This run uses the ASAP7 PDK with modified .lib files. The gates' delay, capacitance and power values were changed, so the results differ from those of the original ASAP7. The other PDK files (.lef, .gds, wire RC) are unchanged.

## src/rtl/raster_pkg.sv

```systemverilog
// Shared definitions for the raster scanner and its memory sink.
package raster_pkg;

  localparam int STATE_WID        = 2;
  localparam int DEF_DAT_WID      = 24;
  localparam int DEF_BUS_DATA_WID = 32;

  // Sink handshake states
  typedef enum logic [STATE_WID-1:0] {
    IDLE  = 2'd0,
    WRITE = 2'd1,
    STALL = 2'd2,
    DONE  = 2'd3
  } state_t;

endpackage

```

## src/rtl/ring_ptr.sv

```systemverilog
// Write pointer of a circular buffer plus fill-level compare against an
// externally owned read pointer. One slot is always kept empty so that
// wr_ptr == rd_ptr unambiguously means empty.
module ring_ptr #(
  parameter int PTR_WID = 10
) (
  input  logic               clk,
  input  logic               rst_n,
  input  logic               clear,
  input  logic               inc,
  input  logic [PTR_WID-1:0] rd_ptr,
  output logic [PTR_WID-1:0] wr_ptr,
  output logic [PTR_WID:0]   words_avail,
  output logic               full
);

  logic [PTR_WID-1:0] diff;

  // Fill level is modulo the buffer depth; wrap is implicit in the width
  always_comb begin
    diff        = wr_ptr - rd_ptr;
    words_avail = {1'b0, diff};
    full        = (diff == {PTR_WID{1'b1}});
  end

  // Pointer register; clear takes priority over increment
  always_ff @(posedge clk or negedge rst_n) begin
    if (!rst_n) begin
      wr_ptr <= '0;
    end else if (clear) begin
      wr_ptr <= '0;
    end else if (inc) begin
      wr_ptr <= wr_ptr + 1'b1;
    end
  end

endmodule

```

## src/rtl/raster_mem_sink.sv

```systemverilog
// Responder side of the raster scanner memory handshake. Each sample is
// sign-extended and written into a RAM ring buffer through a valid/ready
// write port; mem_finished is only raised once the bus accepted the word.
//
// state | meaning
// ------+-----------------------------------------------------------
// IDLE  | waiting for mem_commit; clear is honoured only here
// STALL | commit seen while buffer full; waiting for the kernel to drain
// WRITE | bus_valid held with stable addr/data until bus_ready
// DONE  | mem_finished high until the producer drops mem_commit
module raster_mem_sink
  import raster_pkg::*;
#(
  parameter int                    DAT_WID        = DEF_DAT_WID,
  parameter int                    BUS_DATA_WID   = DEF_BUS_DATA_WID,
  parameter int                    BUS_ADDR_WID   = 32,
  parameter int                    PTR_WID        = 10,
  parameter logic [BUS_ADDR_WID-1:0] BASE_ADDR    = BUS_ADDR_WID'(32'h4000_0000),
  parameter int                    BYTES_PER_WORD = 4
) (
  input  logic                    clk,
  input  logic                    rst_L,
  input  logic [DAT_WID-1:0]      data,
  input  logic                    mem_commit,
  output logic                    mem_finished,
  input  logic                    clear,
  input  logic [PTR_WID-1:0]      rd_ptr,
  output logic [PTR_WID-1:0]      wr_ptr,
  output logic [PTR_WID:0]        words_avail,
  output logic                    full,
  output logic                    overflow,
  output logic [BUS_ADDR_WID-1:0] bus_addr,
  output logic [BUS_DATA_WID-1:0] bus_data,
  output logic                    bus_valid,
  input  logic                    bus_ready
);

  state_t                    state;
  logic                      clr;
  logic                      inc;
  logic [PTR_WID-1:0]        cap_ptr;
  logic [PTR_WID-1:0]        cap_diff;
  logic                      cap_full;
  logic [BUS_ADDR_WID-1:0]   cap_addr;
  logic [BUS_DATA_WID-1:0]   cap_data;

  // Clear only acts in IDLE; the pointer advances on the bus accept cycle
  always_comb begin
    clr = clear && (state == IDLE);
    inc = (state == WRITE) && bus_ready;
  end

  ring_ptr #(
    .PTR_WID (PTR_WID)
  ) u_ring_ptr (
    .clk         (clk),
    .rst_n       (rst_L),
    .clear       (clr),
    .inc         (inc),
    .rd_ptr      (rd_ptr),
    .wr_ptr      (wr_ptr),
    .words_avail (words_avail),
    .full        (full)
  );

  // Capture view of the pointer: a same-cycle clear makes the capture use
  // index 0, so fullness and address are re-evaluated against that value.
  always_comb begin
    cap_ptr  = clr ? '0 : wr_ptr;
    cap_diff = cap_ptr - rd_ptr;
    cap_full = (cap_diff == {PTR_WID{1'b1}});
    cap_addr = BASE_ADDR + BUS_ADDR_WID'(cap_ptr) * BUS_ADDR_WID'(BYTES_PER_WORD);
    cap_data = BUS_DATA_WID'($signed(data));
  end

  // Handshake FSM with registered bus and completion outputs
  always_ff @(posedge clk or negedge rst_L) begin
    if (!rst_L) begin
      state        <= IDLE;
      mem_finished <= 1'b0;
      bus_valid    <= 1'b0;
      bus_addr     <= '0;
      bus_data     <= '0;
      overflow     <= 1'b0;
    end else begin
      case (state)
        IDLE: begin
          if (clr) begin
            overflow <= 1'b0;
          end
          if (mem_commit) begin
            if (cap_full) begin
              overflow <= 1'b1;
              state    <= STALL;
            end else begin
              bus_addr  <= cap_addr;
              bus_data  <= cap_data;
              bus_valid <= 1'b1;
              state     <= WRITE;
            end
          end
        end
        STALL: begin
          if (!cap_full) begin
            bus_addr  <= cap_addr;
            bus_data  <= cap_data;
            bus_valid <= 1'b1;
            state     <= WRITE;
          end
        end
        WRITE: begin
          if (bus_ready) begin
            bus_valid    <= 1'b0;
            mem_finished <= 1'b1;
            state        <= DONE;
          end
        end
        DONE: begin
          if (!mem_commit) begin
            mem_finished <= 1'b0;
            state        <= IDLE;
          end
        end
        default: state <= IDLE;
      endcase
    end
  end

endmodule

```

## config.mk

```make
export PLATFORM = asap7
export DESIGN_NAME = raster_mem_sink
export DESIGN_NICKNAME = d
export VERILOG_FILES = /design/src/rtl/raster_pkg.sv /design/src/rtl/ring_ptr.sv /design/src/rtl/raster_mem_sink.sv
export SDC_FILE = /design/constraint.sdc
export NUM_CORES = 1
export LEC_CHECK = 0
export ABC_AREA = 0
export BUFFER_PORTS_ARGS = -buffer_cell BUFx2_ASAP7_75t_R
export CORE_MARGIN = 3
export CORE_UTILIZATION = 59
export CORNER = TC
export DETAILED_ROUTE_END_ITERATION = 16
export GPL_ROUTABILITY_DRIVEN = 1
export PLACE_DENSITY = 0.88
export SLEW_MARGIN = 20
export SYNTH_ARGS = -nofsm -noshare
export SYNTH_HDL_FRONTEND = slang
export SYNTH_HIERARCHICAL = 1
export SYNTH_MINIMUM_KEEP_SIZE = 0
export SYNTH_SLANG_ARGS = --single-unit
export TC_NLDM_LIB_FILES = /design/modified/asap7sc7p5t_AO_RVT_TT_nldm_211120.lib /design/modified/asap7sc7p5t_INVBUF_RVT_TT_nldm_220122.lib /design/modified/asap7sc7p5t_OA_RVT_TT_nldm_211120.lib /design/modified/asap7sc7p5t_SIMPLE_RVT_TT_nldm_211120.lib /design/modified/asap7sc7p5t_SEQ_RVT_TT_nldm_220123.lib
```

## constraint.sdc

```tcl
# times in ps, capacitances in fF
create_clock -name clk -period 615 [get_ports clk]
set_input_delay 123 -clock clk [delete_from_list [all_inputs] [get_ports clk]]
set_output_delay 123 -clock clk [all_outputs]
set_load 3 [all_outputs]
```

## asap7_excerpts/config.mk

```make
# Some lines of asap7/config.mk
# A value set with ?= is a default, which the design's own settings replace.
export DONT_USE_CELLS          = *x1p*_ASAP7* *xp*_ASAP7*
export DONT_USE_CELLS          += SDF* ICG*
export IO_PLACER_H             ?= M4
export IO_PLACER_V             ?= M5
export MIN_ROUTING_LAYER       ?= M2
export MIN_CLK_ROUTING_LAYER   ?= M4
export MAX_ROUTING_LAYER       ?= M7
```

## asap7_excerpts/tech.lef

```lef
# Some lines of asap7/lef/asap7_tech_1x_201209.lef
LAYER M1
  TYPE ROUTING ;
  DIRECTION VERTICAL ;
  PITCH 0.036 ;
  WIDTH 0.018 ;
END M1
LAYER M2
  TYPE ROUTING ;
  DIRECTION HORIZONTAL ;
  WIDTH 0.018 ;
  PITCH 0.045 0.036 ;
END M2
LAYER M3
  TYPE ROUTING ;
  DIRECTION VERTICAL ;
  PITCH 0.036 ;
  WIDTH 0.018 ;
END M3
LAYER M4
  TYPE ROUTING ;
  DIRECTION HORIZONTAL ;
  PITCH 0.048 ;
  WIDTH 0.024 ;
END M4
LAYER M5
  TYPE ROUTING ;
  DIRECTION VERTICAL ;
  PITCH 0.048 ;
  WIDTH 0.024 ;
END M5
LAYER M6
  TYPE ROUTING ;
  DIRECTION HORIZONTAL ;
  PITCH 0.064 ;
  WIDTH 0.032 ;
END M6
LAYER M7
  TYPE ROUTING ;
  DIRECTION VERTICAL ;
  PITCH 0.064 ;
  WIDTH 0.032 ;
  TYPE ROUTING ;
  DIRECTION VERTICAL ;
END M7
# Some lines of asap7/lef/asap7sc7p5t_28_R_1x_220121a.lef
SITE asap7sc7p5t
  CLASS CORE ;
  SIZE 0.054 BY 0.270 ;
END asap7sc7p5t
```

## asap7_excerpts/setRC.tcl

```tcl
# Some lines of asap7/setRC.tcl
# kohm/um and fF/um, for estimates until the routed wires are extracted.
set_layer_rc -layer M2 -resistance 4.62311E-02 -capacitance 1.84542E-01
set_layer_rc -layer M3 -resistance 3.63251E-02 -capacitance 1.53955E-01
set_layer_rc -layer M4 -resistance 2.03083E-02 -capacitance 1.89434E-01
set_layer_rc -layer M5 -resistance 1.93005E-02 -capacitance 1.71593E-01
set_layer_rc -layer M6 -resistance 1.18619E-02 -capacitance 1.76146E-01
set_layer_rc -layer M7 -resistance 1.25311E-02 -capacitance 1.47030E-01
set_wire_rc -signal -resistance 3.23151E-02 -capacitance 1.73323E-01
set_wire_rc -clock -resistance 5.13971E-02 -capacitance 1.44549E-01
```

## asap7_excerpts/modified/cells.lib

```liberty
/* modified .lib: these are not the original PDK's values */
/* Excerpt of the modified library that the flow read. It holds, for a selection of cell families,
   the type with the most instances after synthesis (run 1). It also covers part of the worst setup
   path after layout (run 1). Some of that path's arcs have their delay table, with only the index
   points near the path's slews and loads. Where several tables fit an arc's edges, the slowest sets
   its delay; tables that set no delay on this path are left out. The other tables are samples, cut
   to their first index points. Units and nominal conditions, the same in each file, are given once.
   Other cells, attributes and tables are omitted. */
/* /design/modified/asap7sc7p5t_AO_RVT_TT_nldm_211120.lib (modified) */
library (asap7sc7p5t_AO_RVT_TT_nldm_211120) {
  delay_model : table_lookup;
  capacitive_load_unit (1,ff);
  leakage_power_unit : "1pW";
  time_unit : "1ps";
  voltage_unit : "1V";
  nom_voltage : 0.7;
  lu_table_template (delay_template_7x7_x1) {
    variable_1 : input_net_transition;
    variable_2 : total_output_net_capacitance;
  }
  power_lut_template (power_template_7x7_x1) {
    variable_1 : input_transition_time;
    variable_2 : total_output_net_capacitance;
  }
  cell (AO21x1_ASAP7_75t_R) {
    area : 0.08748;
    leakage_power () {
      value : 179.573;
    }
    pin (Y) {
      direction : output;
      function : "(A1 * A2) + (B)";
      max_capacitance : 46.08;
      timing () {
        related_pin : "A1";
        timing_sense : positive_unate;
        timing_type : combinational;
        cell_rise (delay_template_7x7_x1) {
          index_1 ("10, 20, 40, 80");
          index_2 ("0.72, 1.44");
          values ( \
            "17.5878, 20.8231", \
            "19.6007, 22.8395", \
            "22.7435, 26.0377", \
            "27.1167, 30.5096" \
          );
        }
      }
      internal_power () {
        related_pin : "B";
        when : "(!A1 * !A2)";
        rise_power (power_template_7x7_x1) {
          index_1 ("5, 10");
          index_2 ("0.72, 1.44, 2.88");
          values ( \
            "0.0656968, 0.0683319, 0.0704893", \
            "0.0629928, 0.065479, 0.0677157" \
          );
        }
      }
    }
    pin (A1) {
      direction : input;
      capacitance : 0.417019;
      rise_capacitance : 0.417019;
      fall_capacitance : 0.410609;
    }
    pin (A2) {
      direction : input;
      capacitance : 0.427515;
      rise_capacitance : 0.427515;
      fall_capacitance : 0.427207;
    }
    pin (B) {
      direction : input;
      capacitance : 0.428053;
      rise_capacitance : 0.423382;
      fall_capacitance : 0.428053;
    }
  }
}
/* /design/modified/asap7sc7p5t_INVBUF_RVT_TT_nldm_220122.lib (modified) */
library (asap7sc7p5t_INVBUF_RVT_TT_nldm_211120) {
  lu_table_template (delay_template_7x7_x1) {
    variable_1 : input_net_transition;
    variable_2 : total_output_net_capacitance;
  }
  cell (BUFx2_ASAP7_75t_R) {
    area : 0.0729;
    leakage_power () {
      value : 120.055;
    }
    pin (Y) {
      direction : output;
      function : "A";
      max_capacitance : 92.16;
      timing () {
        related_pin : "A";
        timing_sense : positive_unate;
        timing_type : combinational;
        cell_fall (delay_template_7x7_x1) {
          index_1 ("5, 10");
          index_2 ("2.88, 5.76, 11.52");
          values ( \
            "15.2776, 19.0142, 25.8857", \
            "16.4895, 20.2266, 27.0984" \
          );
        }
      }
    }
    pin (A) {
      direction : input;
      capacitance : 0.443452;
      rise_capacitance : 0.443452;
      fall_capacitance : 0.443411;
    }
  }
  cell (INVx1_ASAP7_75t_R) {
    area : 0.04374;
    leakage_power () {
      value : 73.1571;
    }
    pin (Y) {
      direction : output;
      function : "!A";
      max_capacitance : 46.08;
      timing () {
        related_pin : "A";
        timing_sense : negative_unate;
        timing_type : combinational;
        cell_rise (delay_template_7x7_x1) {
          index_1 ("5, 10, 20");
          index_2 ("0.72, 1.44, 2.88");
          values ( \
            "5.24943, 7.47935, 11.8374", \
            "6.61151, 8.82808, 13.1578", \
            "8.81083, 11.6041, 16.0851" \
          );
        }
      }
    }
    pin (A) {
      direction : input;
      capacitance : 0.508341;
      rise_capacitance : 0.508341;
      fall_capacitance : 0.508111;
    }
  }
}
/* /design/modified/asap7sc7p5t_OA_RVT_TT_nldm_211120.lib (modified) */
library (asap7sc7p5t_OA_RVT_TT_nldm_211120) {
  lu_table_template (delay_template_7x7_x1) {
    variable_1 : input_net_transition;
    variable_2 : total_output_net_capacitance;
  }
  cell (OA211x2_ASAP7_75t_R) {
    area : 0.11664;
    leakage_power () {
      value : 148.939;
    }
    pin (Y) {
      direction : output;
      function : "(A1 * B * C) + (A2 * B * C)";
      max_capacitance : 92.16;
      timing () {
        related_pin : "A1";
        timing_sense : positive_unate;
        timing_type : combinational;
        cell_rise (delay_template_7x7_x1) {
          index_1 ("5, 10");
          index_2 ("1.44, 2.88");
          values ( \
            "17.7135, 20.5325", \
            "18.6622, 21.4847" \
          );
        }
      }
    }
    pin (A1) {
      direction : input;
      capacitance : 0.361188;
      rise_capacitance : 0.357511;
      fall_capacitance : 0.361188;
    }
    pin (A2) {
      direction : input;
      capacitance : 0.382512;
      rise_capacitance : 0.382322;
      fall_capacitance : 0.382512;
    }
    pin (B) {
      direction : input;
      capacitance : 0.291421;
      rise_capacitance : 0.291421;
      fall_capacitance : 0.286786;
    }
    pin (C) {
      direction : input;
      capacitance : 0.299296;
      rise_capacitance : 0.299296;
      fall_capacitance : 0.292933;
    }
  }
}
/* /design/modified/asap7sc7p5t_SIMPLE_RVT_TT_nldm_211120.lib (modified) */
library (asap7sc7p5t_SIMPLE_RVT_TT_nldm_211120) {
  lu_table_template (delay_template_7x7_x1) {
    variable_1 : input_net_transition;
    variable_2 : total_output_net_capacitance;
  }
  power_lut_template (power_template_7x7_x1) {
    variable_1 : input_transition_time;
    variable_2 : total_output_net_capacitance;
  }
  cell (AND2x2_ASAP7_75t_R) {
    area : 0.08748;
    leakage_power () {
      value : 154.28;
    }
    pin (Y) {
      direction : output;
      function : "(A * B)";
      max_capacitance : 92.16;
      timing () {
        related_pin : "A";
        timing_sense : positive_unate;
        timing_type : combinational;
        cell_fall (delay_template_7x7_x1) {
          index_1 ("10, 20, 40");
          index_2 ("1.44, 2.88");
          values ( \
            "18.9008, 21.7097", \
            "22.1151, 24.8224", \
            "27.8924, 30.6777" \
          );
        }
      }
    }
    pin (A) {
      direction : input;
      capacitance : 0.396327;
      rise_capacitance : 0.396327;
      fall_capacitance : 0.385484;
    }
    pin (B) {
      direction : input;
      capacitance : 0.431584;
      rise_capacitance : 0.43134;
      fall_capacitance : 0.431584;
    }
  }
  cell (AND5x2_ASAP7_75t_R) {
    area : 0.2916;
    pin (Y) {
      direction : output;
      function : "(A * B * C * D * E)";
      max_capacitance : 368.64;
      timing () {
        related_pin : "E";
        timing_sense : positive_unate;
        timing_type : combinational;
        cell_rise (delay_template_7x7_x1) {
          index_1 ("10, 20, 40");
          index_2 ("5.76, 11.52");
          values ( \
            "44.2109, 55.6294", \
            "45.8567, 57.2759", \
            "48.4874, 59.8998" \
          );
        }
      }
    }
    pin (A) {
      direction : input;
      capacitance : 0.81788;
      rise_capacitance : 0.813079;
      fall_capacitance : 0.81788;
    }
    pin (B) {
      direction : input;
      capacitance : 0.778156;
      rise_capacitance : 0.778156;
      fall_capacitance : 0.750161;
    }
    pin (C) {
      direction : input;
      capacitance : 0.801811;
      rise_capacitance : 0.801811;
      fall_capacitance : 0.773276;
    }
    pin (D) {
      direction : input;
      capacitance : 0.777047;
      rise_capacitance : 0.777047;
      fall_capacitance : 0.743478;
    }
    pin (E) {
      direction : input;
      capacitance : 0.766646;
      rise_capacitance : 0.766646;
      fall_capacitance : 0.73439;
    }
  }
  cell (FAx1_ASAP7_75t_R) {
    area : 0.20412;
    pin (CON) {
      direction : output;
      function : "(!A * !B) + (!A * !CI) + (!B * !CI)";
      max_capacitance : 46.08;
      timing () {
        related_pin : "CI";
        timing_sense : negative_unate;
        timing_type : combinational;
        when : "(!A * B)";
        cell_rise (delay_template_7x7_x1) {
          index_1 ("5, 10");
          index_2 ("1.44, 2.88");
          values ( \
            "22.8973, 33.6331", \
            "24.3249, 35.0696" \
          );
        }
      }
    }
    pin (SN) {
      direction : output;
      function : "(A * B * !CI) + (A * !B * CI) + (!A * B * CI) + (!A * !B * !CI)";
      max_capacitance : 46.08;
    }
    pin (A) {
      direction : input;
      capacitance : 1.75388;
      rise_capacitance : 1.75036;
      fall_capacitance : 1.75388;
    }
    pin (B) {
      direction : input;
      capacitance : 1.91684;
      rise_capacitance : 1.91603;
      fall_capacitance : 1.91684;
    }
    pin (CI) {
      direction : input;
      capacitance : 1.43468;
      rise_capacitance : 1.43261;
      fall_capacitance : 1.43468;
    }
  }
  cell (MAJx2_ASAP7_75t_R) {
    area : 0.13122;
    leakage_power () {
      value : 255.633;
    }
    pin (Y) {
      direction : output;
      function : "(A * B) + (A * C) + (B * C)";
      max_capacitance : 92.16;
      timing () {
        related_pin : "C";
        timing_sense : positive_unate;
        timing_type : combinational;
        when : "(A * !B)";
        cell_rise (delay_template_7x7_x1) {
          index_1 ("20, 40, 80");
          index_2 ("1.44, 2.88, 5.76");
          values ( \
            "25.2763, 28.7674, 34.8034", \
            "29.2792, 32.8233, 38.8996", \
            "35.2369, 38.8796, 45.0411" \
          );
        }
      }
    }
    pin (A) {
      direction : input;
      capacitance : 0.573713;
      rise_capacitance : 0.573364;
      fall_capacitance : 0.573713;
    }
    pin (B) {
      direction : input;
      capacitance : 1.0826;
      rise_capacitance : 1.07402;
      fall_capacitance : 1.0826;
    }
    pin (C) {
      direction : input;
      capacitance : 0.92065;
      rise_capacitance : 0.92065;
      fall_capacitance : 0.919851;
    }
  }
  cell (NAND2x1_ASAP7_75t_R) {
    area : 0.08748;
    leakage_power () {
      value : 153.276;
    }
    pin (Y) {
      direction : output;
      function : "(!A) + (!B)";
      max_capacitance : 46.08;
      timing () {
        related_pin : "A";
        timing_sense : negative_unate;
        timing_type : combinational;
        cell_rise (delay_template_7x7_x1) {
          index_1 ("5, 10, 20");
          index_2 ("0.72, 1.44, 2.88");
          values ( \
            "5.91495, 7.60454, 10.9", \
            "6.89272, 8.63778, 11.9222", \
            "8.9779, 10.6901, 14.0152" \
          );
        }
      }
    }
    pin (A) {
      direction : input;
      capacitance : 0.673324;
      rise_capacitance : 0.673324;
      fall_capacitance : 0.6487;
    }
    pin (B) {
      direction : input;
      capacitance : 0.673425;
      rise_capacitance : 0.672413;
      fall_capacitance : 0.673425;
    }
  }
  cell (NOR2x1_ASAP7_75t_R) {
    area : 0.08748;
    leakage_power () {
      value : 114.067;
    }
    pin (Y) {
      direction : output;
      function : "(!A * !B)";
      max_capacitance : 46.08;
      timing () {
        related_pin : "A";
        timing_sense : negative_unate;
        timing_type : combinational;
        cell_rise (delay_template_7x7_x1) {
          index_1 ("5, 10, 20");
          index_2 ("0.72, 1.44, 2.88");
          values ( \
            "7.21701, 9.39869, 13.6966", \
            "8.38622, 10.5851, 14.9054", \
            "10.2426, 12.6894, 17.0329" \
          );
        }
      }
    }
    pin (A) {
      direction : input;
      capacitance : 1.00136;
      rise_capacitance : 0.963743;
      fall_capacitance : 1.00136;
    }
    pin (B) {
      direction : input;
      capacitance : 1.01718;
      rise_capacitance : 1.01718;
      fall_capacitance : 1.01471;
    }
  }
  cell (OR3x1_ASAP7_75t_R) {
    area : 0.08748;
    leakage_power () {
      value : 149.168;
    }
    pin (Y) {
      direction : output;
      function : "(A) + (B) + (C)";
      max_capacitance : 46.08;
      timing () {
        related_pin : "A";
        timing_sense : positive_unate;
        timing_type : combinational;
        cell_rise (delay_template_7x7_x1) {
          index_1 ("5, 10, 20");
          index_2 ("0.72, 1.44");
          values ( \
            "7.31759, 9.00075", \
            "8.23922, 9.9192", \
            "9.82047, 11.5045" \
          );
        }
      }
    }
    pin (A) {
      direction : input;
      capacitance : 0.419971;
      rise_capacitance : 0.419971;
      fall_capacitance : 0.418483;
    }
    pin (B) {
      direction : input;
      capacitance : 0.392674;
      rise_capacitance : 0.384638;
      fall_capacitance : 0.392674;
    }
    pin (C) {
      direction : input;
      capacitance : 0.392877;
      rise_capacitance : 0.384091;
      fall_capacitance : 0.392877;
    }
  }
  cell (TIEHIx1_ASAP7_75t_R) {
    area : 0.04374;
    leakage_power () {
      value : 1.44677;
    }
    pin (H) {
      direction : output;
      function : "1";
    }
  }
  cell (XNOR2x2_ASAP7_75t_R) {
    area : 0.16038;
    leakage_power () {
      value : 208.153;
    }
    pin (Y) {
      direction : output;
      function : "(A * B) + (!A * !B)";
      max_capacitance : 92.16;
      timing () {
        related_pin : "A";
        timing_sense : positive_unate;
        timing_type : combinational;
        when : "B";
        cell_rise (delay_template_7x7_x1) {
          index_1 ("5, 10");
          index_2 ("1.44, 2.88, 5.76");
          values ( \
            "14.3002, 16.7136, 20.8581", \
            "15.0542, 17.4673, 21.6126" \
          );
        }
      }
      internal_power () {
        related_pin : "B";
        when : "!A";
        rise_power (power_template_7x7_x1) {
          index_1 ("5, 10");
          index_2 ("1.44, 2.88");
          values ( \
            "0.26933, 0.273641", \
            "0.267153, 0.271285" \
          );
        }
      }
    }
    pin (A) {
      direction : input;
      capacitance : 0.933749;
      rise_capacitance : 0.929657;
      fall_capacitance : 0.933749;
    }
    pin (B) {
      direction : input;
      capacitance : 0.902734;
      rise_capacitance : 0.902734;
      fall_capacitance : 0.802339;
    }
  }
}
/* /design/modified/asap7sc7p5t_SEQ_RVT_TT_nldm_220123.lib (modified) */
library (asap7sc7p5t_SEQ_RVT_TT_nldm_220123) {
  lu_table_template (delay_template_7x7) {
    variable_1 : input_net_transition;
    variable_2 : total_output_net_capacitance;
  }
  power_lut_template (passive_power_template_7x1) {
    variable_1 : input_transition_time;
  }
  cell (DFFASRHQNx1_ASAP7_75t_R) {
    area : 0.37908;
    leakage_power () {
      value : 556.911;
    }
    pin (QN) {
      direction : output;
      function : "IQN";
      max_capacitance : 46.08;
      timing () {
        related_pin : "CLK";
        timing_sense : non_unate;
        timing_type : rising_edge;
        cell_rise (delay_template_7x7) {
          index_1 ("5, 10, 20");
          index_2 ("0.72, 1.44, 2.88");
          values ( \
            "32.3102, 35.5777, 40.951", \
            "33.3967, 36.6632, 42.0402", \
            "35.5106, 38.788, 44.1592" \
          );
        }
      }
    }
    pin (CLK) {
      direction : input;
      capacitance : 0.45827;
      rise_capacitance : 0.45827;
      fall_capacitance : 0.456485;
      internal_power () {
        when : "(!D * !RESETN * !SETN * !QN)";
        rise_power (passive_power_template_7x1) {
          index_1 ("5, 10, 20");
          values ( \
            "0.248323, 0.24562, 0.241082" \
          );
        }
      }
    }
    pin (D) {
      direction : input;
      capacitance : 0.556062;
      rise_capacitance : 0.556062;
      fall_capacitance : 0.553167;
    }
    pin (RESETN) {
      direction : input;
      capacitance : 0.732392;
      rise_capacitance : 0.732392;
      fall_capacitance : 0.729951;
    }
    pin (SETN) {
      direction : input;
      capacitance : 1.06866;
      rise_capacitance : 1.06647;
      fall_capacitance : 1.06866;
    }
    ff (IQN,IQNN) {
      clear : "!SETN";
      clocked_on : "CLK";
      next_state : "!D";
      preset : "!RESETN";
    }
  }
}
```

# results with the modified .lib
-- The excerpt's cells in the synthesized netlist (run 1)
- cells by type (library cell ; number ; total area (um^2)):
    INVx1 ; 73 ; 3.193
    DFFASRHQNx1 ; 50 ; 18.954
    AO21x1 ; 50 ; 4.374
    BUFx2 ; 50 ; 3.645
    XNOR2x2 ; 26 ; 4.170
    AND2x2 ; 25 ; 2.187
    OA211x2 ; 13 ; 1.516
    NAND2x1 ; 10 ; 0.875
    OR3x1 ; 9 ; 0.787
    MAJx2 ; 6 ; 0.787
    NOR2x1 ; 5 ; 0.437
    AND5x2 ; 2 ; 0.583
    TIEHIx1 ; 2 ; 0.087
    FAx1 ; 1 ; 0.204
    types not in the excerpt (34) ; 164 ; 18.896
    all cells ; 486 ; 60.697

-- Slew, load and delay along the final worst setup path (run 1)
Loads are pin plus wire capacitance. Wire resistance can move a delay away from a plain table lookup.
- path type: input port to output port
- arrival at the input port: 123.0 ps
- arcs (library cell ; pins ; edge in and out ; wire delay to the input (ps) ; input slew (ps) ; fanout ; load (fF) ; arc delay (ps) ; output arrival (ps)):
    BUFx2 ; A to Y ; fall to fall ; 0.1 ; 0.2 ; 5 ; 3.29 ; 14.6 ; 137.6
    AND2x2 ; A to Y ; fall to fall ; 0.2 ; 11.4 ; 1 ; 1.47 ; 19.4 ; 157.2
    FAx1 ; CI to CON ; fall to rise ; 0.1 ; 9.2 ; 2 ; 2.14 ; 29.3 ; 186.5
    MAJx2 ; C to Y ; rise to rise ; 0.2 ; 54.1 ; 2 ; 1.55 ; 31.6 ; 218.4
    AO221x2 ; B2 to Y ; rise to rise ; 0.1 ; 12.7 ; 5 ; 3.35 ; 34.3 ; 252.8
    AO21x1 ; A1 to Y ; rise to rise ; 0.2 ; 23.2 ; 2 ; 1.43 ; 23.3 ; 276.3
    AND5x2 ; B to Y ; rise to rise ; 0.1 ; 17.3 ; 1 ; 0.79 ; 31.8 ; 308.2
    AND5x2 ; E to Y ; rise to rise ; 0.0 ; 12.1 ; 1 ; 0.46 ; 34.0 ; 342.3
    BUFx2 ; A to Y ; rise to rise ; 0.0 ; 11.0 ; 1 ; 3.25 ; 16.3 ; 358.6
- arrival time: 359.1 ps
- required time: 492.0 ps
- setup slack: 132.9 ps

# results with the modified .lib
==> metrics.cfg, run 1 <==
[worst_hold_path]
hold_path.startpoint=overflow
holdPathStages=1
hold-path-endpoint=overflow
hold_path.class=flip-flop to flip-flop

[worst_setup_path]
r2r_end=bus_data[12]
required_ps=492
crit_buf_inv=2
timing.rr.start=state[1]
worstSetupPathType=input port to output pin
crit_slowest_cell=AO221x2
max_stage_delay_ps=34
crit_chain=BUFx2 > AND2x2 > FAx1 > MAJx2 > AO221x2 > AO21x1 > AND5x2 > AND5x2 > BUFx2
path_max_fanout=5
arrival_ps=359
ff2ff_setup_slack_ps=196
cp_top_family=simple AND/OR/NAND/NOR gates
start_kind=input port
critPathCaptureType=output pin
r2r.worst_path.cells=9

[routing]
first_pass_iters=4
drtAntennaViolNets=0
wl_per_cell_um=2.11
postRouteWirelength_um=1370
vias_per_cell=6.61
vias=4288
drt_iter0_drc=82
drc=0

[synthesis]
ys_seq_area_share_pct=31.2
synth.distinct_cells=48
yosys.area.top_type=DFFASRHQNx1
syn_avg_cell_area_um2=0.125
syn_inst=486
yosys_most_used_dff=DFFASRHQNx1
async_flop_share_pct=100
syn_area_um2=60.7
ys_ff_latch=50
synth_top_area_share_pct=31.2
yosysWarnings=33
synth.top_cells.by_area=DFFASRHQNx1 31%, AO21x1 7.2%, XNOR2x2 6.9%, AOI21x1 6.3%, BUFx2 6.0%

[die]
dieArea_um2=261
dieHeight_um=16.1
die_w_um=16.1
coreArea_um2=98.2
num_rows=36
ios=128
initial_core_util_pct=61.8

[timing]
worst_pin_slew_ps=178
tns_ps=0
fin_crit_ps=482
final-setup-viol-count=0
hold_viol_final=0
fmax_mhz=2070
rsz0062_at_grt=false
period_share_pct=78.4
timing.clock.skew_ps=4.20
relSlewSlack_pct=44.3
hold-worst-slack_ps=32.2
slew_violations=0

[layout]
diodes=0
synthToLayoutAreaGrowth_pct=9.18
drive_above_1_share_pct=38.3
layout.nets=616
final_common_cell=BUFx2
fillers=532
mostFrequentLayoutCells=110 x BUFx2, 73 x INVx1, 50 x AO21x1, 50 x DFFASRHQNx1, 50 x TIEHIx1

[power]
vdd_drop_max_v=0.00385
powerDensity_mw_per_mm2=8780
leakagePower_nw=58.2

[cts]
clk_pin_slew_ps=33
clock_sinks=50
postCtsSetupRepairBufs=0
cts_root_buf=BUFx2
clock_path_buffers=2
clk_latency_ps=40
cts_tree=done
post_cts_resized=0
hold_buffers=0
htree_levels=2
cts_buffers=5

[status]
outcome=complete, no violations

[global_routing]
grt_pass1_wl_um=2130
grt_pass1_vias=3951
grt-ovfl-total=0
grt_max_degree=51
grt_use_total_pct=6.21

[placed_design]
dp_hpwl_um=1130
routabilityCongestion=0.565
io_buffer_count=105

[job]
cap_violations=0

[flip-flops by register name, summed over array words and instances (netlist names)]
name,count
u_ring_ptr/wr_ptr,10
overflow,1
mem_finished,1
state,2
bus_data,24
bus_valid,1
bus_addr,11
[power by group]
group	switching (W)	internal, W
clock	0.0000311	0.0000102
sequential	0.0000405	0.000140
combinational	0.000213	0.000147
[Yosys cell counts, types with 2 or more instances]
| master | number |
|---|---|
| OAI22x1 | 2 |
| TIELOx1 | 2 |
| AO221x1 | 3 |
| BUFx3 | 30 |
| NAND2x1 | 10 |
| AO21x1 | 50 |
| INVx1 | 73 |
| AND5x1 | 2 |
| AND5x2 | 2 |
| TIEHIx1 | 2 |
| OR2x2 | 8 |
| XNOR2x2 | 26 |
| AOI21x1 | 33 |
| OA221x2 | 3 |
| XOR2x2 | 4 |
| OR4x1 | 4 |
| AND4x1 | 6 |
| DFFASRHQNx1 | 50 |
| OR5x1 | 2 |
| BUFx2 | 50 |
| AND3x1 | 19 |
| AOI211x1 | 2 |
| AND2x2 | 25 |
| MAJx2 | 6 |
| INVx2 | 2 |
| OA211x2 | 13 |
| OA21x2 | 8 |
| OR3x1 | 9 |
| NAND3x1 | 2 |
| OA22x2 | 3 |
| NOR2x1 | 5 |
| BUFx6f | 8 |
| OAI21x1 | 4 |
| AO32x1 | 4 |
[cell families after synthesis]
kind of cell / share of synthesized area, %
other: 0.288
flip-flops: 31.2
AO/OA/AOI/OAI: 24.1
XOR/XNOR: 8.22
adder cells (fa/ha/maj): 1.63
AND/OR/NAND/NOR: 16.0
buffers and inverters: 18.5
[cell type report]
| class | count | area (um^2) | area share (%) |
|---|---|---|---|
| well taps | 72 | 2.10 | 3.17 |
| clock inverters | 2 | 0.190 | 0.286 |
| inverters | 76 | 3.43 | 5.17 |
| flip-flops and latches | 50 | 19.0 | 28.6 |
| tie cells | 72 | 3.15 | 4.75 |
| repair buffers | 105 | 7.65 | 11.6 |
| clock buffers | 6 | 0.467 | 0.704 |
| multi-input cells | 266 | 30.3 | 45.8 |
[worst max path at each step]
| stage | from | depth (start not counted) | to | slack (ps) |
|---|---|---|---|---|
| 6_report | rd_ptr[0] | 9 | full | 133 |
| 5_1_grt | rd_ptr[0] | 9 | full | 127 |
| 4_1_cts | rd_ptr[0] | 9 | full | 133 |
| 3_5_place_dp | rd_ptr[0] | 9 | full | 134 |
| 3_3_place_gp | rd_ptr[0] | 9 | full | 138 |
| 2_1_floorplan | rd_ptr[0] | 5 | full | 164 |
[through the flow]
step / instances / power, W / area (um^2) / setup WS (ps) / utilization [%]
3_5_place_dp: 641 / 0.000548 / 65.6 / 134 / 66.8
6_report: 649 / 0.000582 / 66.3 / 133 / 67.5
2_1_floorplan: 554 / 0.000515 / 63.7 / 164 / -
5_1_grt: 649 / 0.000613 / 66.3 / 127 / 67.5
4_1_cts: 649 / 0.000588 / 66.3 / 133 / 67.5
3_3_place_gp: 641 / 0.000540 / 65.6 / 138 / 66.8
[layer usage]
| layer | share of wire, % | routed length (um) | track usage (%) |
|---|---|---|---|
| M7 | 0 | 0 | 0 |
| M6 | 0 | 0 | 0 |
| M5 | 10 | 137 | 3.43 |
| M4 | 13 | 180 | 3.57 |
| M3 | 46 | 629 | 12.3 |
| M2 | 31 | 421 | 11.2 |
[worst register-to-register path: cells and delay by family, from the launching register on]
family | cells | stage delay [ps]
compound gates | 5 | 169
xor+xnor | 1 | 14
flops | 1 | 59
simple gates | 3 | 165
(Power assumes the default switching activity.)
==> run 2: changes to the inputs <==
--- a/config.mk
+++ b/config.mk
@@ -8,11 +8,11 @@
 export ABC_AREA = 0
 export BUFFER_PORTS_ARGS = -buffer_cell BUFx2_ASAP7_75t_R
 export CORE_MARGIN = 3
-export CORE_UTILIZATION = 59
+export CORE_UTILIZATION = 55
 export CORNER = TC
 export DETAILED_ROUTE_END_ITERATION = 16
 export GPL_ROUTABILITY_DRIVEN = 1
-export PLACE_DENSITY = 0.88
+export PLACE_DENSITY = 0.83
 export SLEW_MARGIN = 20
 export SYNTH_ARGS = -nofsm -noshare
 export SYNTH_HDL_FRONTEND = slang
==> constraint.sdc (replaced) <==
# times in ps, capacitances in fF
create_clock -name clk -period 480 [get_ports clk]
set_input_delay 96 -clock clk [delete_from_list [all_inputs] [get_ports clk]]
set_output_delay 96 -clock clk [all_outputs]
set_load 3 [all_outputs]
# results with the modified .lib
==> metrics.cfg, run 2 (synthesis results as in run 1) <==
[status]
outcome=complete, no violations

[routing]
postRouteWirelength_um=1400  ; +2.3%
drc=0  ; unchanged
first_pass_iters=4  ; unchanged
drtAntennaViolNets=0  ; unchanged
wl_per_cell_um=2.14  ; +1.3%
drt_iter0_drc=126  ; +54%
vias=4348  ; +1.4%
vias_per_cell=6.64  ; +0.47%

[layout]
largest_register_ffs=24  ; unchanged
fillers=592  ; +11%
reg.largest.list=bus_data (24), bus_addr (11), u_ring_ptr/wr_ptr (10)
mostFrequentLayoutCells=110 x BUFx2, 73 x INVx1, 50 x AO21x1, 50 x DFFASRHQNx1, 50 x TIEHIx1
synthToLayoutAreaGrowth_pct=9.66
layout.nets=618  ; +0.32%
final_common_cell=BUFx2
final_area_um2=66.6  ; +0.44%
regMostFlops=bus_data
drive_above_1_share_pct=38.5  ; +0.21 points
diodes=0  ; unchanged
fin_cells=655  ; +0.92%

[die]
die_w_um=16.5  ; +2.2%
coreArea_um2=107  ; +9.5%
ios=128  ; unchanged
num_rows=38  ; +5.6%
initial_core_util_pct=56.5  ; -5.4 points
dieHeight_um=16.5  ; +2.2%
dieArea_um2=272  ; +4.5%

[global_routing]
grt-ovfl-total=0  ; unchanged
grt_pass1_vias=4066  ; +2.9%
m2_usage_pct=11.0  ; -0.23 points
busiest_layer=M3
grt_pass1_wl_um=2100  ; -1.3%
m4_usage_pct=3.01  ; -0.56 points
grt_use_total_pct=5.91  ; -0.30 points
m3_usage_pct=11.8  ; -0.50 points
grt_max_degree=51  ; unchanged

[worst_setup_path]
timing.rr.start=state[1]
ff2ff_setup_slack_ps=111  ; -85 ps
arrival_ps=329  ; -30 ps
r2r.worst_path.cells=10  ; +1
path_max_fanout=5  ; unchanged
max_stage_delay_ps=34  ; about the same
start_kind=input port
crit_chain=BUFx2 > AND2x2 > FAx1 > MAJx2 > AO221x2 > AO21x1 > AND5x2 > AND5x2 > BUFx2
required_ps=384  ; -108 ps
crit_slowest_cell=AO221x2
critPathCaptureType=output pin
worstSetupPathType=input port to output pin
r2r_end=bus_data[9]

[timing]
hold_viol_final=0  ; unchanged
period_share_pct=88.5
rsz0062_at_grt=false
worst_pin_slew_ps=161  ; -17.4 ps
fmax_mhz=2350
slew_violations=0  ; unchanged
tns_ps=0  ; unchanged
fin_crit_ps=425
relSlewSlack_pct=49.7  ; +5.4 points
final-setup-viol-count=0  ; unchanged
timing.clock.skew_ps=4.46  ; +0.264 ps

[worst_hold_path]
hold-path-endpoint=overflow
holdPathStages=1  ; unchanged
hold_path.startpoint=overflow
hold_path.class=flip-flop to flip-flop

[placed_design]
place_area_um2=65.9  ; +0.44%
dp_cells=647  ; +0.94%
routabilityCongestion=0.573  ; +1.3%
io_buffer_count=105  ; unchanged
dp_hpwl_um=1160  ; +2.0%

[cts]
clock_path_buffers=2  ; unchanged
clk_latency_ps=39  ; about the same
post_cts_resized=0  ; unchanged
clk_pin_slew_ps=33  ; about the same
htree_levels=2  ; unchanged
cts_root_buf=BUFx2
cts_tree=done
postCtsSetupRepairBufs=0  ; unchanged
clock_sinks=50  ; unchanged
hold_buffers=0  ; unchanged
cts_buffers=5  ; unchanged

[power]
powerDensity_mw_per_mm2=11200  ; +28%
vdd_drop_max_v=0.00615  ; +60%
leakagePower_nw=58.5  ; +0.63%

[job]
cap_violations=0  ; unchanged

-- run 2: report_power, final --
part	internal [W]	switching, W	leakage, nW
logic	0.000188	0.000274	41.6
registers	0.000179	0.0000518	16.2
clock network	0.0000131	0.0000399	0.734
-- run 2: cell type report --
class                      instances  area, um^2  area share [%]
sequential                        50        19.0            28.5
timing repair buffer             107        7.83            11.8
clock buffer                       6       0.467           0.701
tap                               76        2.22            3.33
clock inverter                     2       0.190           0.285
multi-input combinational        266        30.3            45.6
inverter                          76        3.43            5.15
tie                               72        3.15            4.73
-- run 2: worst max path at each step --
stage	from	endpoint	slack (ps)	cells after the start
global route	rd_ptr[0]	full	48	9
CTS	rd_ptr[0]	full	55	9
detailed placement	rd_ptr[0]	full	55	9
finish	rd_ptr[0]	full	55	9
floorplan	rd_ptr[0]	full	83	5
global placement	rd_ptr[0]	full	57	9
-- run 2: through the flow --
stage,util [%],hold slack (ps),worst slack [ps],total power [W]
3_3_place_gp,61.3,33.3,57.3,0.000693
2_1_floorplan,-,32.1,83.5,0.000660
5_1_grt,61.9,33.5,48.1,0.000786
4_1_cts,61.9,32.2,54.5,0.000754
3_5_place_dp,61.3,33.7,54.6,0.000703
6_report,61.9,32.2,55.1,0.000746
-- run 2: metal layers --
metal  share of wire [%]  up-vias  wire [um]
M1                     -     1649          -
M2                    31     2303        433
M3                    47      300        656
M4                    12       96        163
M5                    11        0        147
M6                     0        0          0
M7                     0        -          0
-- run 2: worst max-delay path, delay by kind of cell --
family	cells	cell delay, ps
and+or+nand+nor	3	85
AOI/OAI and AO/OA	2	57
adders and majority gates	2	59
buffers and inverters	2	31
==> run 3: changes to the inputs <==
--- a/config.mk
+++ b/config.mk
@@ -8,11 +8,11 @@
 export ABC_AREA = 0
 export BUFFER_PORTS_ARGS = -buffer_cell BUFx2_ASAP7_75t_R
 export CORE_MARGIN = 3
-export CORE_UTILIZATION = 55
+export CORE_UTILIZATION = 49
 export CORNER = TC
 export DETAILED_ROUTE_END_ITERATION = 16
 export GPL_ROUTABILITY_DRIVEN = 1
-export PLACE_DENSITY = 0.83
+export PLACE_DENSITY = 0.79
 export SLEW_MARGIN = 20
 export SYNTH_ARGS = -nofsm -noshare
 export SYNTH_HDL_FRONTEND = slang
==> constraint.sdc (replaced) <==
# times in ps, capacitances in fF
create_clock -name clk -period 380 [get_ports clk]
set_input_delay 76 -clock clk [delete_from_list [all_inputs] [get_ports clk]]
set_output_delay 76 -clock clk [all_outputs]
set_load 3 [all_outputs]
# results with the modified .lib
==> metrics.cfg, run 3 (synthesis results as in run 1) <==
[status]
outcome=complete, no violations

[layout]
final_common_cell=BUFx2
layout.nets=625  ; +1.1%
regMostFlops=bus_data
largest_register_ffs=24  ; unchanged
reg.largest.list=bus_data (24), bus_addr (11), u_ring_ptr/wr_ptr (10)
synthToLayoutAreaGrowth_pct=11.6
final_area_um2=67.7  ; +1.8%
mostFrequentLayoutCells=104 x BUFx2, 73 x INVx1, 50 x AO21x1, 50 x DFFASRHQNx1, 50 x TIEHIx1
drive_above_1_share_pct=39.2  ; +0.73 points
diodes=0  ; unchanged

[worst_setup_path]
crit_slowest_cell=AND5x2
crit_buf_inv=2  ; unchanged
path_common_cell=AND5x2
ff2ff_setup_slack_ps=40  ; -71 ps
start_kind=input port
worstSetupPathType=input port to output pin
crit_chain=BUFx2 > AND2x4 > FAx1 > MAJx2 > AO221x2 > AO21x1 > AND5x2 > AND5x2 > BUFx6f
cp_top_family=simple AND/OR/NAND/NOR gates
arrival_ps=297  ; -32 ps
required_ps=304  ; -80 ps
critPathCaptureType=output pin
path_max_fanout=2  ; -3
max_stage_delay_ps=35  ; about the same

[timing]
rsz0062_at_grt=false
worst_pin_slew_ps=162  ; +0.662 ps
final-setup-viol-count=0  ; unchanged
period_share_pct=98.2
fin_crit_ps=373
hold_viol_final=0  ; unchanged
tns_ps=0  ; unchanged
slew_violations=0  ; unchanged
relSlewSlack_pct=49.5  ; -0.21 points
fmax_mhz=2680
timing.clock.skew_ps=4.13  ; -0.333 ps

[worst_hold_path]
hold_path.class=flip-flop to flip-flop

[global_routing]
grt-ovfl-total=0  ; unchanged
grt_use_total_pct=5.67  ; -0.24 points
grt_pass1_vias=4149  ; +2.0%
grt_pass1_wl_um=2210  ; +5.3%
grt_max_degree=51  ; unchanged

[die]
dieArea_um2=293  ; +7.7%
dieHeight_um=17.1  ; +3.8%
coreArea_um2=120  ; +11%
initial_core_util_pct=50.8  ; -5.7 points
die_w_um=17.1  ; +3.8%
num_rows=40  ; +5.3%
ios=128  ; unchanged

[power]
powerDensity_mw_per_mm2=14200  ; +27%
vdd_drop_max_v=0.00787  ; +28%
leakagePower_nw=60.5  ; +3.4%

[placed_design]
io_buffer_count=105  ; unchanged
routabilityCongestion=0.542  ; -5.4%
place_area_um2=66.6  ; +1.0%
dp_hpwl_um=1170  ; +1.3%

[routing]
wl_m4_um=148  ; -9.2%
drtAntennaViolNets=0  ; unchanged
wl_m3_um=686  ; +4.6%
first_pass_iters=4  ; unchanged
vias=4382  ; +0.78%
wl_per_cell_um=2.14  ; -0.11%
postRouteWirelength_um=1420  ; +1.6%
drt_iter0_drc=97  ; -23%
vias_per_cell=6.58  ; -0.88%
wl_m2_um=437  ; +0.92%
drc=0  ; unchanged

[job]
cap_violations=0  ; unchanged

[cts]
cts_buffers=5  ; unchanged
cts_root_buf=BUFx4
htree_levels=2  ; unchanged
clock_path_buffers=2  ; unchanged
cts_tree=done
clk_pin_slew_ps=22  ; -10 ps
clock_sinks=50  ; unchanged
clk_latency_ps=42  ; +3 ps

## run 3: cell types whose count changed in the layout (fill, tap and decap cells not counted), moves of 4 or more
cell | previous run | this run
BUFx6f | 0 | 4
BUFx4 | 1 | 5
BUFx2 | 110 | 104
BUFx3 | 2 | 6
## run 3: what timing repair did
item | CTS | global route
endpoints found under the setup margin | 1 | 1
hold buffers | 0 | 0
setup buffers | 1 | 1
gates resized for setup | 0 | 4
pin swaps | 0 | 6
## run 3: metal layers
metal	up-vias	GRT usage, %	share of wire (%)
M2	2330	10.1	31
M3	281	11.6	48
M4	101	2.57	10
M6	2	0	0
M5	4	3.46	10
M1	1664	-	-
M7	-	0	0
## run 3: where the power goes
part / internal [W] / total [W] / leakage [nW] / switching, W
Combinational: 0.000245 / 0.000596 / 43.2 / 0.000351
Sequential: 0.000227 / 0.000291 / 16.2 / 0.0000636
Clock: 0.0000225 / 0.0000762 / 1.04 / 0.0000537
Total: 0.000495 / 0.000963 / 60.5 / 0.000468
## run 3: final timing paths
path	end	startpoint	cells after the start
max	full	rd_ptr[0]	9
min reg2reg	overflow	overflow	1
min	overflow	overflow	1
max reg2reg	bus_data[20]	u_ring_ptr/wr_ptr[0]	11
min in group asynchronous	bus_data[0]	rst_L	1
max in group asynchronous	bus_addr[4]	rst_L	1
## run 3: stage by stage
| step | total power (W) | instances | worst slack (ps) | hold WS [ps] | util, % |
|---|---|---|---|---|---|
| 2_1_floorplan | 0.000834 | 554 | 23.5 | 32.1 | - |
| 3_3_place_gp | 0.000880 | 656 | 6.92 | 34.1 | 55.7 |
| 3_5_place_dp | 0.000894 | 656 | 2.17 | 33.5 | 55.7 |
| 4_1_cts | 0.000971 | 665 | 2.21 | 33.7 | 56.4 |
| 5_1_grt | 0.00102 | 666 | 0.586 | 35.4 | 56.7 |
| 6_report | 0.000963 | 666 | 6.88 | 34.3 | 56.7 |
## run 3: final cells by class
class,count,area (um^2)
inverters,76,3.43
clock inverters,3,0.292
multi-input cells,266,30.4
clock buffers,5,0.510
well taps,80,2.33
tie cells,72,3.15
flip-flops and latches,50,19.0
fillers,642,51.8
repair buffers,114,8.69
